==> config.mk <==
export PLATFORM = asap7
export DESIGN_NAME = stopwatch_ctrl
export DESIGN_NICKNAME = d
export VERILOG_FILES = /design/src/rtl/stopwatch_ctrl.sv
export SDC_FILE = /design/constraint.sdc
export NUM_CORES = 1
export LEC_CHECK = 0
export BUFFER_PORTS_ARGS = -buffer_cell BUFx2_ASAP7_75t_R
export CAP_MARGIN = 5
export CORE_MARGIN = 1
export CORE_UTILIZATION = 40
export CORNER = BC
export CTS_CLUSTER_DIAMETER = 50
export DETAILED_ROUTE_END_ITERATION = 8
export GPL_ROUTABILITY_DRIVEN = 0
export HOLD_SLACK_MARGIN = 10.0
export PLACE_DENSITY = 0.62
export SYNTH_ARGS = -nofsm -noshare
export SYNTH_HDL_FRONTEND = slang
export SYNTH_SLANG_ARGS = --single-unit
==> constraint.sdc <==
# times in ps, capacitances in fF
create_clock -name clk -period 470 [get_ports clk]
set_input_delay 47 -clock clk [delete_from_list [all_inputs] [get_ports clk]]
set_output_delay 47 -clock clk [all_outputs]
set_load 5 [all_outputs]
==> src/rtl/stopwatch_ctrl.sv <==
// Pushbutton front end for the stopwatch: synchronizes and debounces three buttons,
// runs the IDLE/RUN/PAUSED control FSM and emits a lap-index write on every pause.
module stopwatch_ctrl #(
    parameter int DEBOUNCE_CYCLES = 1_000_000,
    parameter int SYNC_STAGES     = 2,
    parameter int LAP_SLOTS       = 8
) (
    input  logic       clk,
    input  logic       rst,
    input  logic       btn_start,
    input  logic       btn_pause,
    input  logic       btn_stop,
    output logic       start,
    output logic       pause,
    output logic       stop,
    output logic       mem_write,
    output logic [7:0] mem_address,
    output logic [7:0] mem_data_write,
    output logic [1:0] run_state
);

    localparam int                CNT_W    = $clog2(DEBOUNCE_CYCLES + 1);
    localparam logic [CNT_W-1:0]  CNT_LAST = CNT_W'(DEBOUNCE_CYCLES - 1);
    localparam logic [CNT_W-1:0]  CNT_ONE  = CNT_W'(1);
    localparam logic [7:0]        LAP_LAST = 8'(LAP_SLOTS - 1);
    localparam int                B_START  = 0;
    localparam int                B_PAUSE  = 1;
    localparam int                B_STOP   = 2;

    typedef enum logic [1:0] {
        ST_IDLE   = 2'd0,
        ST_RUN    = 2'd1,
        ST_PAUSED = 2'd2
    } state_t;

    logic [2:0]             w_btn_raw;
    logic [SYNC_STAGES-1:0] r_sync [3];
    logic [CNT_W-1:0]       r_cnt  [3];
    logic [2:0]             r_stable;
    logic [2:0]             r_stable_d;
    logic [2:0]             w_press;

    assign w_btn_raw = {btn_stop, btn_pause, btn_start};

    // The counter runs only while the synchronized input disagrees with the
    // stable level; the last counted cycle commits the new level.
    always_ff @(posedge clk or negedge rst) begin
        if (!rst) begin
            for (int b = 0; b < 3; b++) begin
                r_sync[b] <= '0;
                r_cnt[b]  <= '0;
            end
            r_stable   <= '0;
            r_stable_d <= '0;
        end else begin
            r_stable_d <= r_stable;
            for (int b = 0; b < 3; b++) begin
                r_sync[b] <= {r_sync[b][SYNC_STAGES-2:0], w_btn_raw[b]};
                if (r_sync[b][SYNC_STAGES-1] == r_stable[b]) begin
                    r_cnt[b] <= '0;
                end else if (r_cnt[b] == CNT_LAST) begin
                    r_stable[b] <= r_sync[b][SYNC_STAGES-1];
                    r_cnt[b]    <= '0;
                end else begin
                    r_cnt[b] <= r_cnt[b] + CNT_ONE;
                end
            end
        end
    end

    assign w_press = r_stable & ~r_stable_d;

    state_t     r_state;
    state_t     w_next_state;
    logic [7:0] r_lap;
    logic [7:0] w_lap_next;
    logic [7:0] r_data;
    logic [7:0] w_data_next;
    logic       r_start;
    logic       r_pause;
    logic       r_stop;
    logic       r_write;
    logic       w_stop_next;
    logic       w_write_next;

    // Only the highest-priority press in a cycle is acted on; the rest are dropped.
    always_comb begin
        w_next_state = r_state;
        w_lap_next   = r_lap;
        w_data_next  = r_data;
        w_stop_next  = 1'b0;
        w_write_next = 1'b0;
        if (w_press[B_STOP]) begin
            w_next_state = ST_IDLE;
            w_stop_next  = 1'b1;
            w_lap_next   = 8'd0;
            w_data_next  = 8'd0;
        end else if (w_press[B_PAUSE]) begin
            case (r_state)
                ST_RUN: begin
                    w_next_state = ST_PAUSED;
                    w_write_next = 1'b1;
                    w_data_next  = r_lap;
                    w_lap_next   = (r_lap == LAP_LAST) ? 8'd0 : r_lap + 8'd1;
                end
                ST_PAUSED: w_next_state = ST_RUN;
                default:   w_next_state = r_state;
            endcase
        end else if (w_press[B_START]) begin
            case (r_state)
                ST_IDLE, ST_PAUSED: w_next_state = ST_RUN;
                default:            w_next_state = r_state;
            endcase
        end
    end

    always_ff @(posedge clk or negedge rst) begin
        if (!rst) begin
            r_state <= ST_IDLE;
            r_lap   <= 8'd0;
            r_data  <= 8'd0;
            r_start <= 1'b0;
            r_pause <= 1'b0;
            r_stop  <= 1'b0;
            r_write <= 1'b0;
        end else begin
            r_state <= w_next_state;
            r_lap   <= w_lap_next;
            r_data  <= w_data_next;
            r_start <= (w_next_state != ST_IDLE);
            r_pause <= (w_next_state == ST_PAUSED);
            r_stop  <= w_stop_next;
            r_write <= w_write_next;
        end
    end

    assign start          = r_start;
    assign pause          = r_pause;
    assign stop           = r_stop;
    assign mem_write      = r_write;
    assign mem_address    = 8'd0;
    assign mem_data_write = r_data;
    assign run_state      = r_state;

endmodule
**Word-level counts from Yosys, hierarchy flattened**

Index checks and enable logic that the tools add are counted.

- Add/sub/neg operators: 4
- Muxes and demuxes: 22
- Bitwise logic cells: 5
- Reduce and logical (&&, ||, !) cells: 9
- Equal/unequal tests: 10

Operators by type and width:

| operator | count |
|---|---|
| 20-bit two-way mux | 6 |
| 20-bit by 1-bit adder with 20-bit output, second input constant | 3 |
| 20-bit equality test, second input constant | 3 |
| 8-bit two-way mux | 7 |
| 8-bit by 1-bit adder with 8-bit output, second input constant | 1 |
| 8-bit by 3-bit equality test with 1-bit output, second input constant | 1 |
| 2-bit two-way mux | 4 |
| 2-bit AND reduction | 4 |
| 2-bit nonzero test | 3 |
| 2-bit equality test, second input constant | 2 |
| 1-bit two-way mux | 4 |
| 2-bit one-hot mux with 2 select lines | 1 |
| 3-bit AND | 1 |
| 1-bit equality test | 3 |
| 1-bit inverter | 3 |
| 3-bit inverter | 1 |
| 2-bit by 1-bit equality test with 1-bit output, second input constant | 1 |
| 2-bit zero test | 1 |
| 2-bit OR reduction | 1 |

- Output and inout bits: 22
- Register bits: 94
- Word-level logic and storage cells: 67

**Longest topological paths before layout**

- Depth after elaboration: 7
- Depth in mapped cells: 7
- Gate-level depth less buffers: 5

**Least setup slack after synthesis**

No wires, ideal clock.

- Path type: flip-flop to flip-flop
- Start point: register r_cnt[40] in the netlist's numbering
- End point: register r_cnt[58] in the netlist's numbering
- Period minus slack after synthesis: 237.2 ps
- Data required time: 455.2 ps
- Path buffers: 2
- Arrival time: 222.4 ps
- Path slack: 232.8 ps
- Cell stages (with the launch flop): 8
- Path through: DFFASRHQNx1 -> OR5x1 -> BUFx3 -> OR5x1 -> BUFx6f -> OR5x1 -> NAND2x1 -> AND3x2

- Word-level cells in the longest chain between the ends: 3
- Elaborated cells on any way between the ends: 4

RTL lines:

| element | line | source |
|---|---|---|
| start: declaration | 38 | `logic [CNT_W-1:0] r_cnt [3];` |
| start signal: indexed assignment | 65 | `r_cnt[b] <= r_cnt[b] + CNT_ONE;` |
| 20-bit by 1-bit adder with 20-bit output or 20-bit equality test (tied branches) | 65, 61 |  |
| 20-bit two-way mux * | 61 | `end else if (r_cnt[b] == CNT_LAST) begin` |
| 20-bit two-way mux * | 59 | `if (r_sync[b][SYNC_STAGES-1] == r_stable[b]) begin` |

Mark *: on every way between the ends. The rest lies on a longest branch, timed or not.
A chain may end at the register's enable or synchronous reset.

**Worst setup path after layout**

Same ends and word-level chain as after synthesis.

==> summary.txt <==
Status
  • Outcome: finished clean

Cells and area
  • Synth-to-Final Area Change: 14.4%
  • Nets@finish: between 500 and 600
  • Post-route cell area: 73.8 sq um
  • Finished Core Util: 0.470
  • Layout fillers: between 700 and 800
  • Most frequent cells in the layout: 94 x DFFASRHQNx1, 94 x TIEHIx1, 51 x NAND2x1, 47 x AND3x1, 41 x INVx1
  • Register area: around 36 sq um
  • Area of the multi-input gates: around 25 sq um
  • Non-filler instance count after layout: 624
  • Ant diodes: 0
  • Ratio of cells with drive above 1 in the final layout: 0.220

STA
  • Clk_skew: 3.62 ps
  • Post-route clock period utilization: 0.545
  • Setup slack after layout: 214 ps
  • Fmax: between 3000 and 4000 MHz
  • Max Slew Vio Count: 0
  • Final hold vios: 0
  • Unrepaired setup endpoints after global routing: no
  • Setup TNS: 0 ps
  • Setup violators final: 0
  • Min cycle time layout: 256 ps
  • Max_slew headroom: 0.286
  • Slew @ Worst Pin: about 230 ps

Hold path
  • Worst Hold Depth: 3
  • Worst min path class: in2reg

Floorplanning
  • Initial Util: 0.411
  • Io pins: 27
  • # rows: 46
  • Core area: 157 sq um
  • Die W: roughly 15 um
  • Die Y: 14.7 um
  • Die area: between 200 and 250 sq um

Pwr
  • Worst IR Drop VDD: about 1.5 mV
  • PD cells: 5440 nW/um^2
  • Leakage: roughly 0.032 uW

Clock network
  • H-Tree Depth: 3
  • Number of CTS-inserted buffers: 9
  • Setup Fix Bufs, Post-CTS: 0
  • Worst-Skew Late Latency: roughly 50 ps
  • Root Buffer: BUFx4
  • CTS tree: done
  • Reg clk slew, reported paths: slightly below 20 ps
  • Clock sink total: between 90 and 100
  • Clock buffer depth: 2

Route
  • Routed wire length: around 960 um
  • Vias: between 3,000 and 4,000
  • Wire length on M3: ~480 um
  • DR WL M4: approximately 68 um
  • DR vias/cell: roughly 6.2
  • Final ANT Viol Nets: 0
  • DRT iter0 DRCs: approximately 110
  • Post-route M2 wirelength: slightly below 400 um
  • DRC violations left: 0
  • WL per Instance: 1.53 um
  • Drt first pass iters: 4

Yosys
  • Cell count after synthesis: 411
  • Ys Warns: 1
  • Leading area contributor after synthesis: DFFASRHQNx1
  • Area share of the largest cell type after synthesis: 0.552
  • Top post-synthesis cells by area: DFFASRHQNx1 55%, NAND2x1 6.9%, AND3x1 6.4%
  • Sequential area share after synthesis: 0.552
  • Synthesized area per cell: between 0.15 and 0.2 sq um
  • Yosys reg bits: 94
  • Cell Area, Synth: ~65 sq um
  • Synth unique cells: 30

Placement
  • Worst slack, placed: between 200 and 250 ps
  • Buffers on Ports: 18
  • Dpl cell area: 71.4 sq um
  • HPWL after detailed placement: approximately 660 um
  • Placed Cells: roughly 600

GRT
  • First-pass GRT wire length: ~1600 um
  • Total grt overflow: 0
  • Total GRT Usage: 0.0577
  • Largest net degree at the start of global routing: 64
  • Vias in the first global route: between 3,000 and 4,000

Worst setup path
  • Worst Setup End Kind: register
  • Worst-path maximum fanout: 11
  • Worst-case reg-to-reg path depth: 5
  • Crit path kind: reg2reg
  • CP Launch Type: register
  • Data arrival, critical path: 293 ps
  • WP data required: 506 ps

Flow run
  • Max-cap viol count: 0
==> worst paths after layout <==
path	endpoint	slack (ps)	start
setup reg to reg	r_cnt[58]$_DFF_PN0_	214	r_cnt[40]$_DFF_PN0_
min in group asynchronous	mem_data_write[6]$_DFFE_PN0P_	30	rst
hold / removal	r_sync[4]$_DFF_PN0_	18	btn_start
setup / recovery	r_cnt[58]$_DFF_PN0_	214	r_cnt[40]$_DFF_PN0_
max in group asynchronous	r_cnt[6]$_DFF_PN0_	317	rst
hold reg to reg	r_sync[3]$_DFF_PN0_	30	r_sync[2]$_DFF_PN0_
==> timing repair <==
item | 4_1_cts | 5_1_grt
hold endpoints to repair | 3 | 0
gates resized for setup | 0 | 0
hold buffers | 6 | 0
==> cells in the mapped netlist (all sizes together) <==
cell type   n
AND2       20
AND3       48
AND4        4
AND5        2
AO22        1
AOI21       5
AOI221      1
BUF        20
DFFASRHQN  94
INV        41
NAND2      51
NOR2        5
OA21        6
OA211       7
OAI21      14
OR2        18
OR3        26
OR4        17
OR5        10
TIEHI       1
TIELO       1
XNOR2       6
XOR2       13
==> layer usage <==
metal / GRT usage / part of all wire / up-vias
M7: 0 / 0 / -
M6: 0 / 0 / 0
M5: 0.0157 / 0.020 / 0
M4: 0.0255 / 0.071 / 25
M3: 0.116 / 0.50 / 119
M2: 0.126 / 0.40 / 2232
M1: - / - / 1499
==> kinds of logic after synthesis <==
logic type                count (synthesis)  synth area share
xor gates and xnor gates                 19            0.0472
AOI/OAI and AO/OA                        34            0.0617
and+or+nand+nor                         201             0.285
DFF                                      94             0.552
buffers and inverters                    61            0.0518
other                                     2           0.00136
==> layout make-up <==
cell class / instances / area share
Clock inverter: 3 / 0.00395
Clock buffer: 13 / 0.0227
Tap cell: 92 / 0.0363
Multi-Input combinational cell: 254 / 0.345
Tie cell: 102 / 0.0604
Timing Repair Buffer: 25 / 0.0249
Inverter: 41 / 0.0243
Sequential cell: 94 / 0.483
==> sequential cells by signal, indices dropped and copies added, names as in the netlist <==
name            cells
stop                1
r_stable_d          3
r_stable            3
mem_data_write      8
start               1
mem_write           1
r_sync              6
r_lap               8
run_state           2
pause               1
r_cnt              60
==> through the flow <==
stage / hold WS [ps] / power [uW]
6_report: 18.4 / 402
5_1_grt: 14.7 / 416
2_1_floorplan: 30.1 / 204
3_5_place_dp: 32.7 / 210
3_3_place_gp: 31.9 / 210
4_1_cts: 16.2 / 406
==> worst max-delay path: stages (launching register included) <==
cell and delay (ps):
DFFASRHQNx1 56, OR5x1 52, OR5x1 60, OR5x1 43
NAND2x1 10, AND3x2 21
==> where the power goes <==
part	total (uW)	internal [uW]	leakage (uW)	switching (uW)
clock	196	93.5	0.00160	102
combinational	28.7	7.60	0.0207	21.1
sequential	177	173	0.00952	3.84
total	402	275	0.0318	127
Note: power is estimated with default switching activity, not from simulation.
